==> src/rtl/jpeg_mcu_seq_pkg.sv <==
// Shared definitions for the MCU sequencer: top-decoder state codes, component
// codes, blocks-per-MCU for each sampling mode and the sequencer FSM encoding.
package jpeg_mcu_seq_pkg;

    // Top decoder state codes; STATE_RST forces every downstream stage to clear.
    localparam logic [3:0] STATE_IDLE = 4'd0;
    localparam logic [3:0] STATE_RST  = 4'd1;
    localparam logic [3:0] STATE_SOF  = 4'd2;
    localparam logic [3:0] STATE_SCAN = 4'd3;

    localparam logic [1:0] COMP_Y  = 2'd0;
    localparam logic [1:0] COMP_CB = 2'd1;
    localparam logic [1:0] COMP_CR = 2'd2;

    localparam int unsigned BLK_PER_MCU_411 = 6;
    localparam int unsigned BLK_PER_MCU_444 = 3;

    typedef enum logic [1:0] {
        StIdle,
        StRun,
        StRstWait,
        StDone
    } seq_state_e;

    // Component of a block index: 411 has four luma blocks before Cb/Cr.
    function automatic logic [1:0] blk_comp(input logic [2:0] blk, input logic is_411);
        logic [2:0] last_y;
        last_y = is_411 ? 3'd3 : 3'd0;
        if (blk <= last_y)              return COMP_Y;
        else if (blk == last_y + 3'd1)  return COMP_CB;
        else                            return COMP_CR;
    endfunction

endpackage

==> src/rtl/jpeg_mcu_pos.sv <==
// Block / MCU-column / MCU-row position counter.
// Ports:
//   clk, rst        clock, async active-low reset
//   clr             synchronous clear to (blk,x,y) = 0
//   adv             advance by one block on the next edge
//   is_411          1: 6 blocks per MCU, 0: 3 blocks per MCU
//   w, h            frame size in MCUs (non-zero while advancing)
//   blk, x, y       current position
//   mcu_last_blk    current block is the last of its MCU
//   frame_last_mcu  current MCU is the last of the frame
module jpeg_mcu_pos import jpeg_mcu_seq_pkg::*; #(
    parameter int unsigned MCU_BITS = 13
) (
    input  logic                clk,
    input  logic                rst,
    input  logic                clr,
    input  logic                adv,
    input  logic                is_411,
    input  logic [MCU_BITS-1:0] w,
    input  logic [MCU_BITS-1:0] h,
    output logic [2:0]          blk,
    output logic [MCU_BITS-1:0] x,
    output logic [MCU_BITS-1:0] y,
    output logic                mcu_last_blk,
    output logic                frame_last_mcu
);

    logic [2:0]          blk_q, blk_d;
    logic [MCU_BITS-1:0] x_q, x_d, y_q, y_d;
    logic                x_last, y_last;

    assign mcu_last_blk   = is_411 ? (blk_q == 3'(BLK_PER_MCU_411 - 1))
                                   : (blk_q == 3'(BLK_PER_MCU_444 - 1));
    assign x_last         = (x_q == w - MCU_BITS'(1));
    assign y_last         = (y_q == h - MCU_BITS'(1));
    assign frame_last_mcu = x_last & y_last;

    // Every increment is guarded by a compare against its bound, so nothing wraps.
    always_comb begin
        blk_d = blk_q;
        x_d   = x_q;
        y_d   = y_q;
        if (clr) begin
            blk_d = '0;
            x_d   = '0;
            y_d   = '0;
        end else if (adv) begin
            if (!mcu_last_blk) begin
                blk_d = blk_q + 3'd1;
            end else begin
                blk_d = '0;
                if (!x_last) begin
                    x_d = x_q + MCU_BITS'(1);
                end else if (!y_last) begin
                    x_d = '0;
                    y_d = y_q + MCU_BITS'(1);
                end
            end
        end
    end

    always_ff @(posedge clk or negedge rst) begin
        if (!rst) begin
            blk_q <= '0;
            x_q   <= '0;
            y_q   <= '0;
        end else begin
            blk_q <= blk_d;
            x_q   <= x_d;
            y_q   <= y_d;
        end
    end

    assign blk = blk_q;
    assign x   = x_q;
    assign y   = y_q;

endmodule

==> src/rtl/jpeg_mcu_seq.sv <==
// MCU sequencer: walks entropy-decoded 8x8 blocks through the frame geometry
// published by the SOF parser, drives component / quant-table selects, handles
// DRI restart handshakes and flags end of frame.
// Ports:
//   clk, rst                 clock, async active-low reset
//   state                    top decoder state (STATE_RST clears synchronously)
//   co_en, co_411            geometry valid, 411 sampling select
//   co_mcu_w, co_mcu_h       frame size in MCUs
//   sof_*_qt                 quant table ids per component
//   dri_interval             MCUs per restart interval (0 = none)
//   blk_done / blk_ready     block handshake
//   cur_comp/cur_qt/cur_blk  current block selects
//   mcu_x, mcu_y             current MCU position
//   mcu_done, dc_clr, frame_done  one-cycle registered pulses
//   rst_req / rst_ack        restart marker handshake
module jpeg_mcu_seq import jpeg_mcu_seq_pkg::*; #(
    parameter int unsigned MCU_BITS = 13,
    parameter int unsigned DRI_BITS = 16
) (
    input  logic                clk,
    input  logic                rst,
    input  logic [3:0]          state,
    input  logic                co_en,
    input  logic                co_411,
    input  logic [MCU_BITS-1:0] co_mcu_w,
    input  logic [MCU_BITS-1:0] co_mcu_h,
    input  logic [1:0]          sof_y_qt,
    input  logic [1:0]          sof_cb_qt,
    input  logic [1:0]          sof_cr_qt,
    input  logic [DRI_BITS-1:0] dri_interval,
    input  logic                blk_done,
    output logic                blk_ready,
    output logic [1:0]          cur_comp,
    output logic [1:0]          cur_qt,
    output logic [2:0]          cur_blk,
    output logic [MCU_BITS-1:0] mcu_x,
    output logic [MCU_BITS-1:0] mcu_y,
    output logic                mcu_done,
    output logic                rst_req,
    input  logic                rst_ack,
    output logic                dc_clr,
    output logic                frame_done
);

    seq_state_e          fsm_q, fsm_d;
    logic [MCU_BITS-1:0] w_q, w_d, h_q, h_d;
    logic                is411_q, is411_d;
    logic [DRI_BITS-1:0] dri_q, dri_d, rcnt_q, rcnt_d;
    logic [1:0]          yqt_q, yqt_d, cbqt_q, cbqt_d, crqt_q, crqt_d;
    logic                mcu_done_q, mcu_done_d, dc_clr_q, dc_clr_d;
    logic                frame_done_q, frame_done_d;

    logic sync_clr, accept, mcu_last_blk, frame_last_mcu, pos_adv;

    assign sync_clr  = (state == STATE_RST);
    assign blk_ready = (fsm_q == StRun);
    assign rst_req   = (fsm_q == StRstWait);
    assign accept    = blk_ready & blk_done;
    // The final block of the frame leaves the position parked on the last MCU.
    assign pos_adv   = accept & ~(mcu_last_blk & frame_last_mcu);

    jpeg_mcu_pos #(
        .MCU_BITS (MCU_BITS)
    ) u_pos (
        .clk            (clk),
        .rst            (rst),
        .clr            (sync_clr),
        .adv            (pos_adv),
        .is_411         (is411_q),
        .w              (w_q),
        .h              (h_q),
        .blk            (cur_blk),
        .x              (mcu_x),
        .y              (mcu_y),
        .mcu_last_blk   (mcu_last_blk),
        .frame_last_mcu (frame_last_mcu)
    );

    always_comb begin
        fsm_d        = fsm_q;
        w_d          = w_q;
        h_d          = h_q;
        is411_d      = is411_q;
        dri_d        = dri_q;
        rcnt_d       = rcnt_q;
        yqt_d        = yqt_q;
        cbqt_d       = cbqt_q;
        crqt_d       = crqt_q;
        mcu_done_d   = 1'b0;
        dc_clr_d     = 1'b0;
        frame_done_d = 1'b0;

        unique case (fsm_q)
            StIdle: begin
                if (co_en) begin
                    if (co_mcu_w == '0 || co_mcu_h == '0) begin
                        frame_done_d = 1'b1;
                        fsm_d        = StDone;
                    end else begin
                        w_d      = co_mcu_w;
                        h_d      = co_mcu_h;
                        is411_d  = co_411;
                        dri_d    = dri_interval;
                        yqt_d    = sof_y_qt;
                        cbqt_d   = sof_cb_qt;
                        crqt_d   = sof_cr_qt;
                        dc_clr_d = 1'b1;
                        fsm_d    = StRun;
                    end
                end
            end
            StRun: begin
                if (accept && mcu_last_blk) begin
                    mcu_done_d = 1'b1;
                    if (frame_last_mcu) begin
                        frame_done_d = 1'b1;
                        fsm_d        = StDone;
                    end else if (dri_q != '0 && rcnt_q == dri_q - DRI_BITS'(1)) begin
                        rcnt_d = '0;
                        fsm_d  = StRstWait;
                    end else begin
                        rcnt_d = rcnt_q + DRI_BITS'(1);
                    end
                end
            end
            StRstWait: begin
                if (rst_ack) begin
                    dc_clr_d = 1'b1;
                    fsm_d    = StRun;
                end
            end
            StDone: ;
            default: fsm_d = StIdle;
        endcase

        if (sync_clr) begin
            fsm_d        = StIdle;
            w_d          = '0;
            h_d          = '0;
            is411_d      = 1'b0;
            dri_d        = '0;
            rcnt_d       = '0;
            yqt_d        = '0;
            cbqt_d       = '0;
            crqt_d       = '0;
            mcu_done_d   = 1'b0;
            dc_clr_d     = 1'b0;
            frame_done_d = 1'b0;
        end
    end

    always_ff @(posedge clk or negedge rst) begin
        if (!rst) begin
            fsm_q        <= StIdle;
            w_q          <= '0;
            h_q          <= '0;
            is411_q      <= 1'b0;
            dri_q        <= '0;
            rcnt_q       <= '0;
            yqt_q        <= '0;
            cbqt_q       <= '0;
            crqt_q       <= '0;
            mcu_done_q   <= 1'b0;
            dc_clr_q     <= 1'b0;
            frame_done_q <= 1'b0;
        end else begin
            fsm_q        <= fsm_d;
            w_q          <= w_d;
            h_q          <= h_d;
            is411_q      <= is411_d;
            dri_q        <= dri_d;
            rcnt_q       <= rcnt_d;
            yqt_q        <= yqt_d;
            cbqt_q       <= cbqt_d;
            crqt_q       <= crqt_d;
            mcu_done_q   <= mcu_done_d;
            dc_clr_q     <= dc_clr_d;
            frame_done_q <= frame_done_d;
        end
    end

    assign cur_comp = blk_comp(cur_blk, is411_q);

    always_comb begin
        cur_qt = crqt_q;
        case (cur_comp)
            COMP_Y:  cur_qt = yqt_q;
            COMP_CB: cur_qt = cbqt_q;
            default: cur_qt = crqt_q;
        endcase
    end

    assign mcu_done   = mcu_done_q;
    assign dc_clr     = dc_clr_q;
    assign frame_done = frame_done_q;

endmodule

==> config.mk <==
export PLATFORM = asap7
export DESIGN_NAME = jpeg_mcu_seq
export DESIGN_NICKNAME = d
export VERILOG_FILES = /design/src/rtl/jpeg_mcu_seq_pkg.sv /design/src/rtl/jpeg_mcu_pos.sv /design/src/rtl/jpeg_mcu_seq.sv
export SDC_FILE = /design/constraint.sdc
export NUM_CORES = 1
export LEC_CHECK = 0
export ABC_AREA = 1
export BUFFER_PORTS_ARGS = -buffer_cell BUFx2_ASAP7_75t_R
export CORE_ASPECT_RATIO = 0.7
export CORE_MARGIN = 3
export CORE_UTILIZATION = 40
export CORNER = TC
export DETAILED_ROUTE_END_ITERATION = 6
export PLACE_DENSITY = 0.65
export SYNTH_ARGS = -nofsm -noshare
export SYNTH_HDL_FRONTEND = slang
export SYNTH_HIERARCHICAL = 1
export SYNTH_MINIMUM_KEEP_SIZE = 0
export SYNTH_SLANG_ARGS = --single-unit
==> constraint.sdc <==
# times in ps, capacitances in fF
create_clock -name clk -period 800 [get_ports clk]
set_input_delay 80 -clock clk [delete_from_list [all_inputs] [get_ports clk]]
set_output_delay 80 -clock clk [all_outputs]
set_load 1 [all_outputs]
=== Yosys cells after proc, flatten, opt, wreduce, memory -nomap -nowiden ===
Cells that the tools add are included.

* Output and inout port bits: 38
* Register bits after elaboration: 99
* Word-level logic and storage cells: 141
* Memories kept: 0
* ROM bits: 0
* Bits in writable memories: 0
* Latch bits: 0
* Bits of input ports: 58

* Equality and inequality tests: 18
* Add/subtract/negate cells: 8
* Div/mod/pow operators: 0
* $lt $le $gt $ge: 1
* Bitwise operators: 5
* Shift operators: 0
* Reductions and logical operators: 21
* Mux-type cells: 73
* Multipliers: 0

{| class="wikitable"
|+ Operators with widths
! cell !! count
|-
| 13-bit 2-to-1 mux || 18
|-
| 16-bit 2-to-1 mux || 9
|-
| 2-bit 2-to-1 mux || 22
|-
| 13-bit by 1-bit adder with 13-bit output (second input constant) || 2
|-
| 13-bit == test || 2
|-
| 13-bit logical NOT || 2
|-
| 13-bit by 1-bit subtractor with 13-bit output (second input constant) || 2
|-
| 1-bit 2-to-1 mux || 17
|-
| 16-bit by 1-bit adder with 16-bit output (second input constant) || 1
|-
| 16-bit == test || 1
|-
| 16-bit nonzero test || 1
|-
| 16-bit by 1-bit subtractor with 16-bit output (second input constant) || 1
|-
| 2-bit nonzero test || 7
|-
| 3-bit 2-to-1 mux || 3
|-
| 3-bit AND reduction || 3
|-
| 2-bit != test (second input constant) || 3
|-
| 3-bit by 1-bit != test with 1-bit output (second input constant) || 2
|-
| 3-bit != test (second input constant) || 2
|-
| 2-bit case mux with 3 select lines || 1
|-
| 5-bit AND reduction || 1
|-
| 1-bit bitwise AND || 4
|-
| 2-bit by 1-bit == test with 1-bit output (second input constant) || 2
|-
| 4-bit by 1-bit == test with 1-bit output (second input constant) || 1
|-
| 2-bit logical NOT || 2
|-
| other kinds (15) || 17
|}

=== Logic depth before layout (Yosys ltp) ===
Gate-level depths: netlist of the first run.

* Depth after elaboration: 8
* Depth in mapped cells: 21
* Depth with buffers taken out: 21

=== Cells and area by module ===
The synthesis of the first run kept the hierarchy.

{| class="wikitable"
|+ By module, submodules not included
! module !! sequential area each (µm²) !! times used !! area an instance (µm²) !! cells an instance
|-
| jpeg_mcu_seq || 26.536 || 1 || 63.452 || 455
|-
| jpeg_mcu_pos || 10.993 || 1 || 52.809 || 416
|}

=== Least setup slack after synthesis of the first run ===
Ideal clock, no wire load.

* Kind: flip-flop to flip-flop
* Start: register h_q[2]
* End: register u_pos.x_q[7] (netlist: u_pos/x[7])
* Arrival: 517.9 ps
* Library setup time: 21.6 ps
* Period minus slack after synthesis: 539.6 ps
* Required time: 778.4 ps
* Stages on the path, launching flop included: 17
* Slack: 260.4 ps
* Path buffers: 1
* Cells stage by stage: DFFASRHQNx1 > INVx1 > NOR2x2 > NAND2x2 > NOR3x1 > NAND3x1 > NOR3x1 > NOR2x1 > AND4x1 > AND4x1 > NAND2x1 > AND3x1 > AO21x1 > OAI21x1 > BUFx2 > NAND3x1 > NAND2x2

* Longest elaborated chain between the ends: 8
* Elaborated cells on any way between the ends: 9
* Those cells by class: add/sub: 1; eq/ne: 2; bitwise: 4; reduce/logical: 2

{| class="wikitable"
|+ Ends and longest elaborated chain
! item !! line !! source
|-
| start, declared || jpeg_mcu_seq.sv:46 || <nowiki>logic [MCU_BITS-1:0] w_q, w_d, h_q, h_d;</nowiki>
|-
| start signal, assigned || jpeg_mcu_seq.sv:156 || <nowiki>h_q <= '0;</nowiki>
|-
| start signal, assigned || jpeg_mcu_seq.sv:169 || <nowiki>h_q <= h_d;</nowiki>
|-
| 13-bit by 1-bit subtractor with 13-bit output || jpeg_mcu_pos.sv:35 || <nowiki>assign y_last = (y_q == h - MCU_BITS'(1));</nowiki>
|-
| 13-bit == test || jpeg_mcu_pos.sv:35 ||
|-
| 1-bit bitwise AND || jpeg_mcu_pos.sv:36 || <nowiki>assign frame_last_mcu = x_last & y_last;</nowiki>
|-
| via frame_last_mcu || jpeg_mcu_seq.sv:53 || <nowiki>logic sync_clr, accept, mcu_last_blk, frame_last_mcu, pos_adv;</nowiki>
|-
| 1-bit bitwise AND || jpeg_mcu_seq.sv:60 || <nowiki>assign pos_adv = accept & ~(mcu_last_blk & frame_last_mcu);</nowiki>
|-
| 1-bit NOT || jpeg_mcu_seq.sv:60 ||
|-
| 1-bit bitwise AND || jpeg_mcu_seq.sv:60 ||
|-
| via pos_adv || jpeg_mcu_seq.sv:53 ||
|-
| 2-bit nonzero test (no source line) || n/a ||
|-
| 3-bit AND reduction (no source line) || n/a ||
|-
| end signal, assigned || jpeg_mcu_pos.sv:65 || <nowiki>x_q <= '0;</nowiki>
|-
| end signal, assigned || jpeg_mcu_pos.sv:69 || <nowiki>x_q <= x_d;</nowiki>
|-
| end, declared || jpeg_mcu_pos.sv:29 || <nowiki>logic [MCU_BITS-1:0] x_q, x_d, y_q, y_d;</nowiki>
|}

The timed path passes the listed nets, and every way through them passes these cells.
A chain may end at the register's enable or synchronous reset.

=== Worst setup path in the final report of the first run ===
* Start: register h_q[2]
* End: register u_pos.x_q[10] (netlist: u_pos/x[10])

Same word-level chain as after synthesis.

==> run_results.csv, run 1 <==
group,metric,value,unit
synth,avgSynthCellArea,0.133,um2
placement,dpl_cell_area,128,um2
route,drc,0,
synth,netlist_area,116,um2
clock_network,ctsHtreeMaxLevel,3,
worst_setup_path,worstRegToRegCells,18,
sta,max_freq,1460,MHz
worst_setup_path,worstSetupStartpoint,"h_q[2]",
worst_setup_path,cp_num_buf_inv,2,
power,power.total,898,uW
clock_network,clock_latency,70,ps
layout,final_cell_area,130,um2
synth,synth_compound_area_frac,0.191,
sta,worst_hold_slack,18.2,ps
worst_setup_path,critPathTopFamily,"simple AND/OR/NAND/NOR gates",
placement,placedCellCount,1140,
synth,netlist_instances,871,
sta,maxSlewViolCount,0,
global_routing,grt_pass1_wl,3880,um
sta,fin_crit_sh,0.855,
worst_setup_path,critical_path_required,850,ps
power,intPower,473,uW
synth,synthAdderAreaFrac,0,
power,swShare,0.474,
layout,num_antenna_cells,0,
worst_setup_path,critPathCaptureType,"flip-flop",
global_routing,grt_start_max_net_pins,64,
worst_setup_path,reg2reg_from,"h_q[2]",
route,drtIter0Drc,106,
global_routing,track_usage,0.0566,
layout,drive_gt1_frac,0.246,
sta,relSlewSlack,0.277,
worst_setup_path,path_cells,"INVx1, NOR2x2, NAND2x2, NOR2x2, NAND3x2, NOR2x2, NAND2x1, AOI21x1, INVx1, NAND2x1, AND4x1, NAND2x1, AND3x1, AO21x1, OAI21x1, NAND2x2, NAND2x2, NAND2x2",
power,p_clk_frac,0.101,
layout,final_cell_mix,"INVx1 (173), DFFASRHQNx1 (99), TIEHIx1 (99)",
sta,rsz0062_at_grt,"no",
clock_network,cts_buffers,9,
power,seqPwrFrac,0.278,
worst_setup_path,ff2ff_setup_slack,116,ps
floorplan,rows,51,
synth,synth_comb_area_leader,"simple AND/OR/NAND/NOR gates",
power,p_comb_frac,0.620,
clock_network,post-cts-setup-buffer-count,0,
synth,synthSimpleGateAreaFrac,0.281,
sta,fin_crit,684,ps
worst_hold_path,hp-class,"primary input to asynchronous set/reset pin",
route,wirelength,2490,um
worst_setup_path,critical_path_class,"flip-flop to flip-flop",
global_routing,grt_pass1_vias,7018,
synth,ys_ff_latch,99,
sta,hold_viol,0,
clock_network,cts_sinks,99,
sta,finalSetupViolCount,0,
power,peakVddDrop,1.84,mV
synth,synthXorXnorAreaFrac,0.111,
synth,ys_types,35,
clock_network,holdBufCountCts,0,
synth,yosysSeqAreaShare,0.323,
clock_network,clk_pin_slew,32,ps
route,vias,7722,
placement,dp_hpwl,2000,um
sta,tightest_slew,231,ps
worst_setup_path,cp_slowest_cell,"NAND2x2",
placement,gp_congestion,0.553,
floorplan,die_height,20.3,um
global_routing,grt.overflow.total,0,
worst_setup_path,crit_fanout,14,
sta,finClkSkew,6.87,ps
layout,layout.nets,1107,
route,via_per_inst,6.68,
worst_setup_path,start_kind,"flip-flop",
worst_setup_path,cpMostUsedCell,"NAND2x2",
worst_setup_path,slowest_delay,103,ps
floorplan,die_area,534,um2
job,cap_viol_max_count,0,
power,switchingPower,425,uW
floorplan,start_util,0.416,
route,first_pass_iters,4,
power,p_leak,0.0877,uW
clock_network,ctsResizeCount,0,
layout,syn_to_final_growth,11.7,%
layout,layout_commonest_cell,"INVx1",
floorplan,core_area,280,um2
clock_network,cts_tree,"done",
worst_setup_path,cp_num_cells,18,
sta,tns,0,ps
floorplan,die_x,26.4,um
clock_network,cts_buffer_depth,2,
route,wire_per_inst,2.16,um
synth,ys_warn_count,33,
route,postRouteAntennaNets,0,
outcome,status,"complete, no violations",
floorplan,io_pins,96,
placement,io_buffer_count,95,
worst_setup_path,r2r-end,"u_pos/x[10]",
worst_setup_path,crit_end,"u_pos/x[10]",
clock_network,root_buffer,"BUFx4",
power,p_per_area,6920,nW/um2
layout,stdcell_count,1156,
worst_setup_path,crit_arrival,734,ps
## worst min-delay path by stage
stage          startpoint   endpoint
3_3_place_gp       h_q[0]     h_q[0]
5_1_grt               rst  crqt_q[0]
2_1_floorplan   cbqt_q[0]  cbqt_q[0]
4_1_cts               rst  crqt_q[0]
6_report              rst  crqt_q[0]
3_5_place_dp       h_q[0]     h_q[0]
## per-stage QoR
step	worst slack, ps	utilization
floorplan	260	-
global placement	136	0.458
detailed placement	124	0.458
CTS	124	0.464
global route	90.3	0.464
finish	116	0.464
## registers in the layout, indices dropped and copies added (netlist names)
signal,flops
dri_q,16
w_q,13
is411_q,1
dc_clr,1
cbqt_q,2
u_pos/blk,3
rcnt_q,16
u_pos/y,13
h_q,13
crqt_q,2
yqt_q,2
fsm_q,2
frame_done,1
u_pos/x,13
mcu_done,1
## layer usage
| layer | vias to the layer above | wire length (um) | GRT usage |
|---|---|---|---|
| M6 | 0 | 0 | 0 |
| M1 | 2996 | - | - |
| M7 | - | 0 | 0 |
| M5 | 0 | 93 | 0.0145 |
| M2 | 4310 | 1090 | 0.140 |
| M4 | 64 | 265 | 0.0258 |
| M3 | 352 | 1040 | 0.0967 |
## kinds of logic after synthesis
| group | after synthesis |
|---|---|
| buffers and inverters | 208 |
| xor gates and xnor gates | 80 |
| AOI/OAI and AO/OA | 184 |
| other | 2 |
| DFF | 99 |
| and+or+nand+nor | 298 |
## power groups by stage
stage	Sequential, uW	Clock [uW]	Combinational (uW)
5_1_grt	254	96.9	587
3_5_place_dp	254	0	559
4_1_cts	250	93.0	560
3_3_place_gp	254	0	556
2_1_floorplan	246	0	501
6_report	250	91.1	557
## worst register-to-register path: stages (launching register included)
cell	delay, ps
DFFASRHQNx1	69
INVx1	38
NOR2x2	35
NAND2x2	29
NOR2x2	31
NAND3x2	28
NOR2x2	22
NAND2x1	18
AOI21x1	16
INVx1	19
NAND2x1	11
AND4x1	25
NAND2x1	17
AND3x1	37
AO21x1	41
OAI21x1	73
NAND2x2	103
NAND2x2	36
NAND2x2	16
## synth_stat cells, drive strengths merged
cell / count / area share
AOI211: 1 / 0.0015
NAND3: 43 / 0.060
AND2: 9 / 0.0068
NOR3: 13 / 0.018
AND4: 6 / 0.0053
XOR2: 54 / 0.074
DFFASRHQN: 99 / 0.32
NOR2: 93 / 0.074
XNOR2: 26 / 0.036
OR3: 6 / 0.0045
AO32: 1 / 0.0010
OR2: 4 / 0.0030
OAI21: 58 / 0.058
AO221: 2 / 0.0025
AND5: 2 / 0.0020
AOI21: 37 / 0.037
BUF: 32 / 0.026
TIEHI: 2 / 0.00075
OA21: 7 / 0.0061
AO21: 25 / 0.019
INV: 176 / 0.067
OAI22: 49 / 0.061
AOI22: 2 / 0.0025
AND3: 14 / 0.011
NAND2: 108 / 0.096
AO22: 2 / 0.0023
## area by class of cell
type                       count  area, um2
clock inverter                 3      0.219
clock buffer                  13       1.65
timing repair buffer         102       7.55
tie                           99       4.33
tap                          102       2.97
sequential                    99       37.5
fill                        1473        150
multi-input combinational    562       67.8
inverter                     176       7.74
Note: power is estimated with default switching activity, not from simulation.
==> run 2: changes to the inputs <==
- GPL_TIMING_DRIVEN: not set -> 0
==> run 2 against run 1 <==
Net effect:
- critical path depth down 3
- combinational power up 2%
- hold slack worse by 8.3 ps
- sequential share of layout area down 0.74 points
- sequential power about the same
- first-iteration DRC count up 33%
- register-to-register slack better by 70 ps
- utilization up 1.2 points
- fmax up 11%
- total power up 0.60%
- cell count up 2.4%
- clock-buffer cell count down 1
- largest power group unchanged
==> run_results.csv, run 2 (synthesis gave the netlist of run 1 again) <==
group,metric,value,unit
placement,placedCellCount,1168,
worst_setup_path,worstSetupStartpoint,"h_q[2]",
sta,tightest_slew,95.1,ps
layout,reg_top3,"dri_q x16, rcnt_q x16",
worst_setup_path,crit_arrival,667,ps
sta,tns,0,ps
route,first_pass_iters,4,
layout,layout_commonest_cell,"INVx1",
power,p_per_area,6780,nW/um2
clock_network,ctsResizeCount,0,
clock_network,clk_pin_slew,33,ps
floorplan,rows,51,
route,wire_per_inst,2.17,um
clock_network,cts_buffer_depth,2,
sta,relSlewSlack,0.703,
layout,syn_to_final_growth,14.6,%
global_routing,grt_pass1_wl,3980,um
floorplan,core_area,280,um2
sta,finalSetupViolCount,0,
clock_network,cts_tree,"done",
layout,stdcell_count,1184,
power,peakVddDrop,1.64,mV
worst_setup_path,worstRegToRegCells,15,
clock_network,cts_sinks,99,
route,postRouteAntennaNets,0,
global_routing,track_usage,0.0589,
floorplan,die_x,26.4,um
global_routing,grt_start_max_net_pins,30,
layout,final_cell_area,133,um2
worst_setup_path,ff2ff_setup_slack,186,ps
clock_network,ctsHtreeMaxLevel,3,
placement,gp_congestion,0.557,
floorplan,die_area,534,um2
layout,final_cell_mix,"INVx1 (173), BUFx2 (117), DFFASRHQNx1 (99), TIEHIx1 (99), NOR2x1 (84)",
sta,maxSlewViolCount,0,
sta,max_freq,1630,MHz
clock_network,holdBufCountCts,0,
layout,drive_gt1_frac,0.265,
job,cap_viol_max_count,0,
sta,fin_crit_sh,0.767,
layout,utilization,0.477,
worst_setup_path,critical_path_class,"flip-flop to flip-flop",
worst_setup_path,r2r-end,"rcnt_q[6]",
floorplan,start_util,0.416,
route,drtIter0Drc,141,
sta,finClkSkew,6.63,ps
route,wirelength,2570,um
floorplan,die_height,20.3,um
placement,io_buffer_count,95,
clock_network,post-cts-setup-buffer-count,0,
route,vias,7809,
worst_hold_path,hp-class,"primary input to asynchronous set/reset pin",
clock_network,root_buffer,"BUFx4",
clock_network,clock_latency,72,ps
worst_setup_path,start_kind,"flip-flop",
placement,dp_hpwl,2140,um
floorplan,io_pins,96,
global_routing,grt.overflow.total,0,
worst_setup_path,crit_fanout,10,
layout,num_antenna_cells,0,
power,p_leak,0.0936,uW
worst_setup_path,critical_path_required,854,ps
worst_setup_path,crit_end,"rcnt_q[6]",
global_routing,grt_pass1_vias,7127,
layout,layout.nets,1135,
worst_setup_path,critPathCaptureType,"flip-flop",
route,drc,0,
sta,fin_crit,614,ps
worst_setup_path,reg2reg_from,"h_q[2]",
outcome,status,"complete, no violations",
placement,dpl_cell_area,131,um2
sta,rsz0062_at_grt,"no",
sta,hold_viol,0,
clock_network,cts_buffers,9,
route,via_per_inst,6.60,
## run 2: how the worst min path moves through the flow
stage | start | endpoint
after CTS | rst | dri_q[5]
after global placement | crqt_q[0] | crqt_q[0]
after floorplan | cbqt_q[0] | cbqt_q[0]
final | rst | dri_q[5]
after global routing | rst | dri_q[5]
after detailed placement | h_q[0] | h_q[0]
## run 2: final cells by class
cell class                 instances  area, um2
clock inverter                     4      0.612
tap                              102       2.97
inverter                         176       7.74
sequential                        99       37.5
timing repair buffer              98       7.90
buffer                            32       3.08
clock buffer                      12       1.24
multi-input combinational        562       67.8
tie                               99       4.33
fill                            1509        146
## run 2: layer usage
| metal | GRT usage | wire, um |
|---|---|---|
| M2 | 0.143 | 1110 |
| M3 | 0.100 | 1070 |
| M4 | 0.0283 | 270 |
| M5 | 0.0179 | 115 |
| M6 | 0 | 0 |
| M7 | 0 | 0 |
## run 2: report_power, final
| group | leakage [uW] | switching (uW) | internal (uW) |
|---|---|---|---|
| clock network | 0.00195 | 55.5 | 30.2 |
| registers | 0.0160 | 58.8 | 190 |
| logic | 0.0756 | 319 | 249 |
## run 2: stage by stage
stage | total power [uW] | hold WS, ps | setup WS [ps]
6_report | 904 | 9.92 | 186
3_5_place_dp | 824 | 55.7 | 183
5_1_grt | 945 | 2.57 | 155
4_1_cts | 909 | 8.30 | 184
2_1_floorplan | 747 | 54.0 | 260
3_3_place_gp | 817 | 55.6 | 190
## run 2: critical path: stages (launching register included)
cell and delay [ps]:
DFFASRHQNx1 70, INVx1 39, NOR2x2 36, NAND2x2 31
NOR3x1 30, NAND3x1 40, NOR3x1 22, NOR2x1 24
AND4x1 35, AND4x1 44, NOR2x1 26, AOI21x1 42
INVx1 33, BUFx2 45, BUFx2 50, AOI21x1 19
==> run 3: changes to the inputs <==
- ABC_AREA: 1 -> 0
- PLACE_DENSITY: 0.65 -> 0.68
- clock period: 800 -> 501 ps (I/O delays scaled with it)
==> run 3 against run 2 <==
Net effect:
- the run now ends with setup timing unresolved
- synthesized area shrank 15%
- synthesized cell count decreased by 19%
- non-clock buffer count grew 90
- routed wire length decreased by 1.8%
- final area is 7.3% lower
- sequential share of layout area increased by 2.2 points
- clock-buffer cell count fell by 2
==> run_results.csv, run 3 <==
group,metric,value,unit
layout,drive_gt1_frac,0.397,
route,m2_length,1010,um
sta,hold_viol,0,
floorplan,start_util,0.415,
layout,num_antenna_cells,0,
power,p_per_area,10800,nW/um2
floorplan,die_height,19.1,um
sta,rsz0062_at_grt,"yes",
job,cap_viol_max_count,0,
floorplan,rows,47,
synth,ys_types,45,
power,seqPwrFrac,0.274,
synth,yosysSeqAreaShare,0.381,
synth,netlist_instances,704,
power,intPower,785,uW
placement,dp_hpwl,1910,um
layout,fill_cells,1245,
route,wl_m3,1060,um
power,p_comb_frac,0.628,
global_routing,grt_pass1_vias,6961,
outcome,violations,"setup timing",
route,postRouteAntennaNets,0,
route,first_pass_iters,4,
layout,layout.nets,1060,
layout,syn_to_final_growth,25.5,%
worst_setup_path,crit_arrival,583,ps
worst_setup_path,cp_slowest_cell,"DFFASRHQNx1",
route,wl_m4,349,um
sta,finClkSkew,5.19,ps
power,swShare,0.413,
route,vias,7921,
outcome,status,"finished with violations",
route,wire_per_inst,2.30,um
placement,dp_slack,-57.9,ps
layout,stdcell_count,1100,
global_routing,grt_pass1_wl,3810,um
synth,avgSynthCellArea,0.140,um2
synth,synth_top_area_frac,0.381,
sta,finalSetupViolCount,31,
power,p_clk_frac,0.097,
synth,ys_warn_count,33,
power,power.total,1340,uW
floorplan,die_x,24.8,um
synth,yosys-top-cells-count,"INVx1 (111), DFFASRHQNx1 (99), AO22x1 (49)",
sta,tns,-528,ps
clock_network,root_buffer,"BUFx4",
placement,gp_congestion,0.555,
sta,relSlewSlack,0.725,
clock_network,cts_buffer_depth,2,
clock_network,cts_sinks,99,
sta,maxSlewViolCount,0,
synth,ys_async_sr_fraction,1.00,
floorplan,io_pins,96,
global_routing,grt_start_max_net_pins,41,
clock_network,ctsHtreeMaxLevel,3,
global_routing,track_usage,0.0625,
floorplan,core_area,237,um2
route,wirelength,2530,um
global_routing,grt.overflow.total,0,
synth,netlist_area,98.5,um2
worst_setup_path,crit_fanout,7,
sta,fin_crit_sh,1.06,
worst_setup_path,slowest_delay,64,ps
floorplan,die_area,473,um2
power,p_leak,0.0942,uW
sta,layout_setup_ws,-32.4,ps
synth,ys.flop_type,"DFFASRHQNx1",
layout,utilization,0.521,
synth,synth_top_cell_by_area,"DFFASRHQNx1",
layout,reg_top3,"dri_q x16, rcnt_q x16",
power,peakVddDrop,3.29,mV
worst_setup_path,start_kind,"flip-flop",
layout,layout_commonest_cell,"BUFx2",
clock_network,clk_pin_slew,30,ps
worst_setup_path,critical_path_required,551,ps
clock_network,clock_latency,68,ps
clock_network,cts_buffers,9,
route,via_per_inst,7.20,
route,drc,0,
route,drtIter0Drc,170,
sta,tightest_slew,87.8,ps
placement,placedCellCount,992,
worst_setup_path,critPathCaptureType,"flip-flop",
synth,ys_ff_latch,99,
power,switchingPower,553,uW
placement,io_buffer_count,95,
synth,synth_area_leaders,"DFFASRHQNx1 (38%), AO22x1 (6.5%), XNOR2x2 (6.0%)",
sta,max_freq,1870,MHz
worst_hold_path,hp-class,"primary input to flip-flop",
layout,final_cell_mix,"BUFx2 (165), INVx1 (101), DFFASRHQNx1 (99), TIEHIx1 (99), AO22x1 (49)",
synth,yosysMostFrequentCell,"INVx1",
worst_setup_path,path_cells,"INVx2, OR4x1, BUFx6f, OR3x1, XOR2x2, AND5x2, AND2x4, AND3x4, BUFx4f, INVx2, OA211x2, AO21x1, OA31x2, BUFx6f, OA211x2, AOI21x1",
clock_network,cts_tree,"done",
sta,fin_crit,533,ps
worst_setup_path,critical_path_class,"flip-flop to flip-flop",
run 3: timing repair:
action | CTS | global route
resized for setup | 16 | 12
endpoints found under the setup margin | 36 | 39
setup buffers | 30 | 12
pin swaps | 24 | 25
hold buffers | 45 | 6
gates cloned | 3 | 1
hold endpoints to repair | 67 | 6
run 3: path summary, 6_finish.rpt:
kind,from,to,slack [ps],cells past startpoint
min,co_mcu_h[12],h_q[12],6,2
max reg2reg,h_q[1],u_pos/y[0],-32,16
max,h_q[1],u_pos/y[0],-32,16
max in group asynchronous,rst,frame_done,365,5
min in group asynchronous,rst,u_pos/x[5],14,3
min reg2reg,crqt_q[1],crqt_q[1],68,2
run 3: power groups by stage:
stage | clock network, uW | logic (uW) | registers, uW
6_report | 130 | 840 | 367
5_1_grt | 138 | 881 | 372
4_1_cts | 132 | 824 | 366
3_5_place_dp | 0 | 764 | 372
3_3_place_gp | 0 | 756 | 371
2_1_floorplan | 0 | 656 | 360
run 3: stage by stage:
stage          instance area [um2]  hold WS (ps)
6_report                       124          5.82
5_1_grt                        124          1.82
4_1_cts                        122         0.265
3_5_place_dp                   113          62.8
3_3_place_gp                   112          68.7
2_1_floorplan                  103          28.9
run 3: area by class of cell:
type                            instances  area (um2)  share of cell area
Multi-Input combinational cell        461        54.0               0.437
Sequential cell                        99        37.5               0.304
Timing Repair Buffer                  193        15.8               0.128
Inverter                              112        5.07              0.0411
Tie cell                               99        4.33              0.0350
Tap cell                               94        2.74              0.0222
Buffer                                 27        2.52              0.0204
Clock buffer                           10        1.12             0.00909
Clock inverter                          5       0.452             0.00366
run 3: cell families (layout without fill, tap and decap cells):
kind of cell    count (synthesis)  in the layout  synth area share
simple gates                  257            258             0.253
flops                          99             99             0.381
other cells                     2             99          0.000888
compound gates                137            137             0.179
xor+xnor                       66             66             0.108
buf+inv                       143            347            0.0777
run 3: worst max-delay path: cells and delay by family (launching register included):
family / cells / cell delay [ps]
simple gates: 5 / 170
compound gates: 5 / 149
buf+inv: 5 / 91
flops: 1 / 64
xor+xnor: 1 / 37
run 3: per-layer routing:
layer,track usage,vias up,share of wire
M5,0.0171,0,0.040
M1,-,2956,-
M6,0,0,0
M7,0,-,0
M3,0.108,530,0.42
M4,0.0292,62,0.14
M2,0.152,4373,0.40
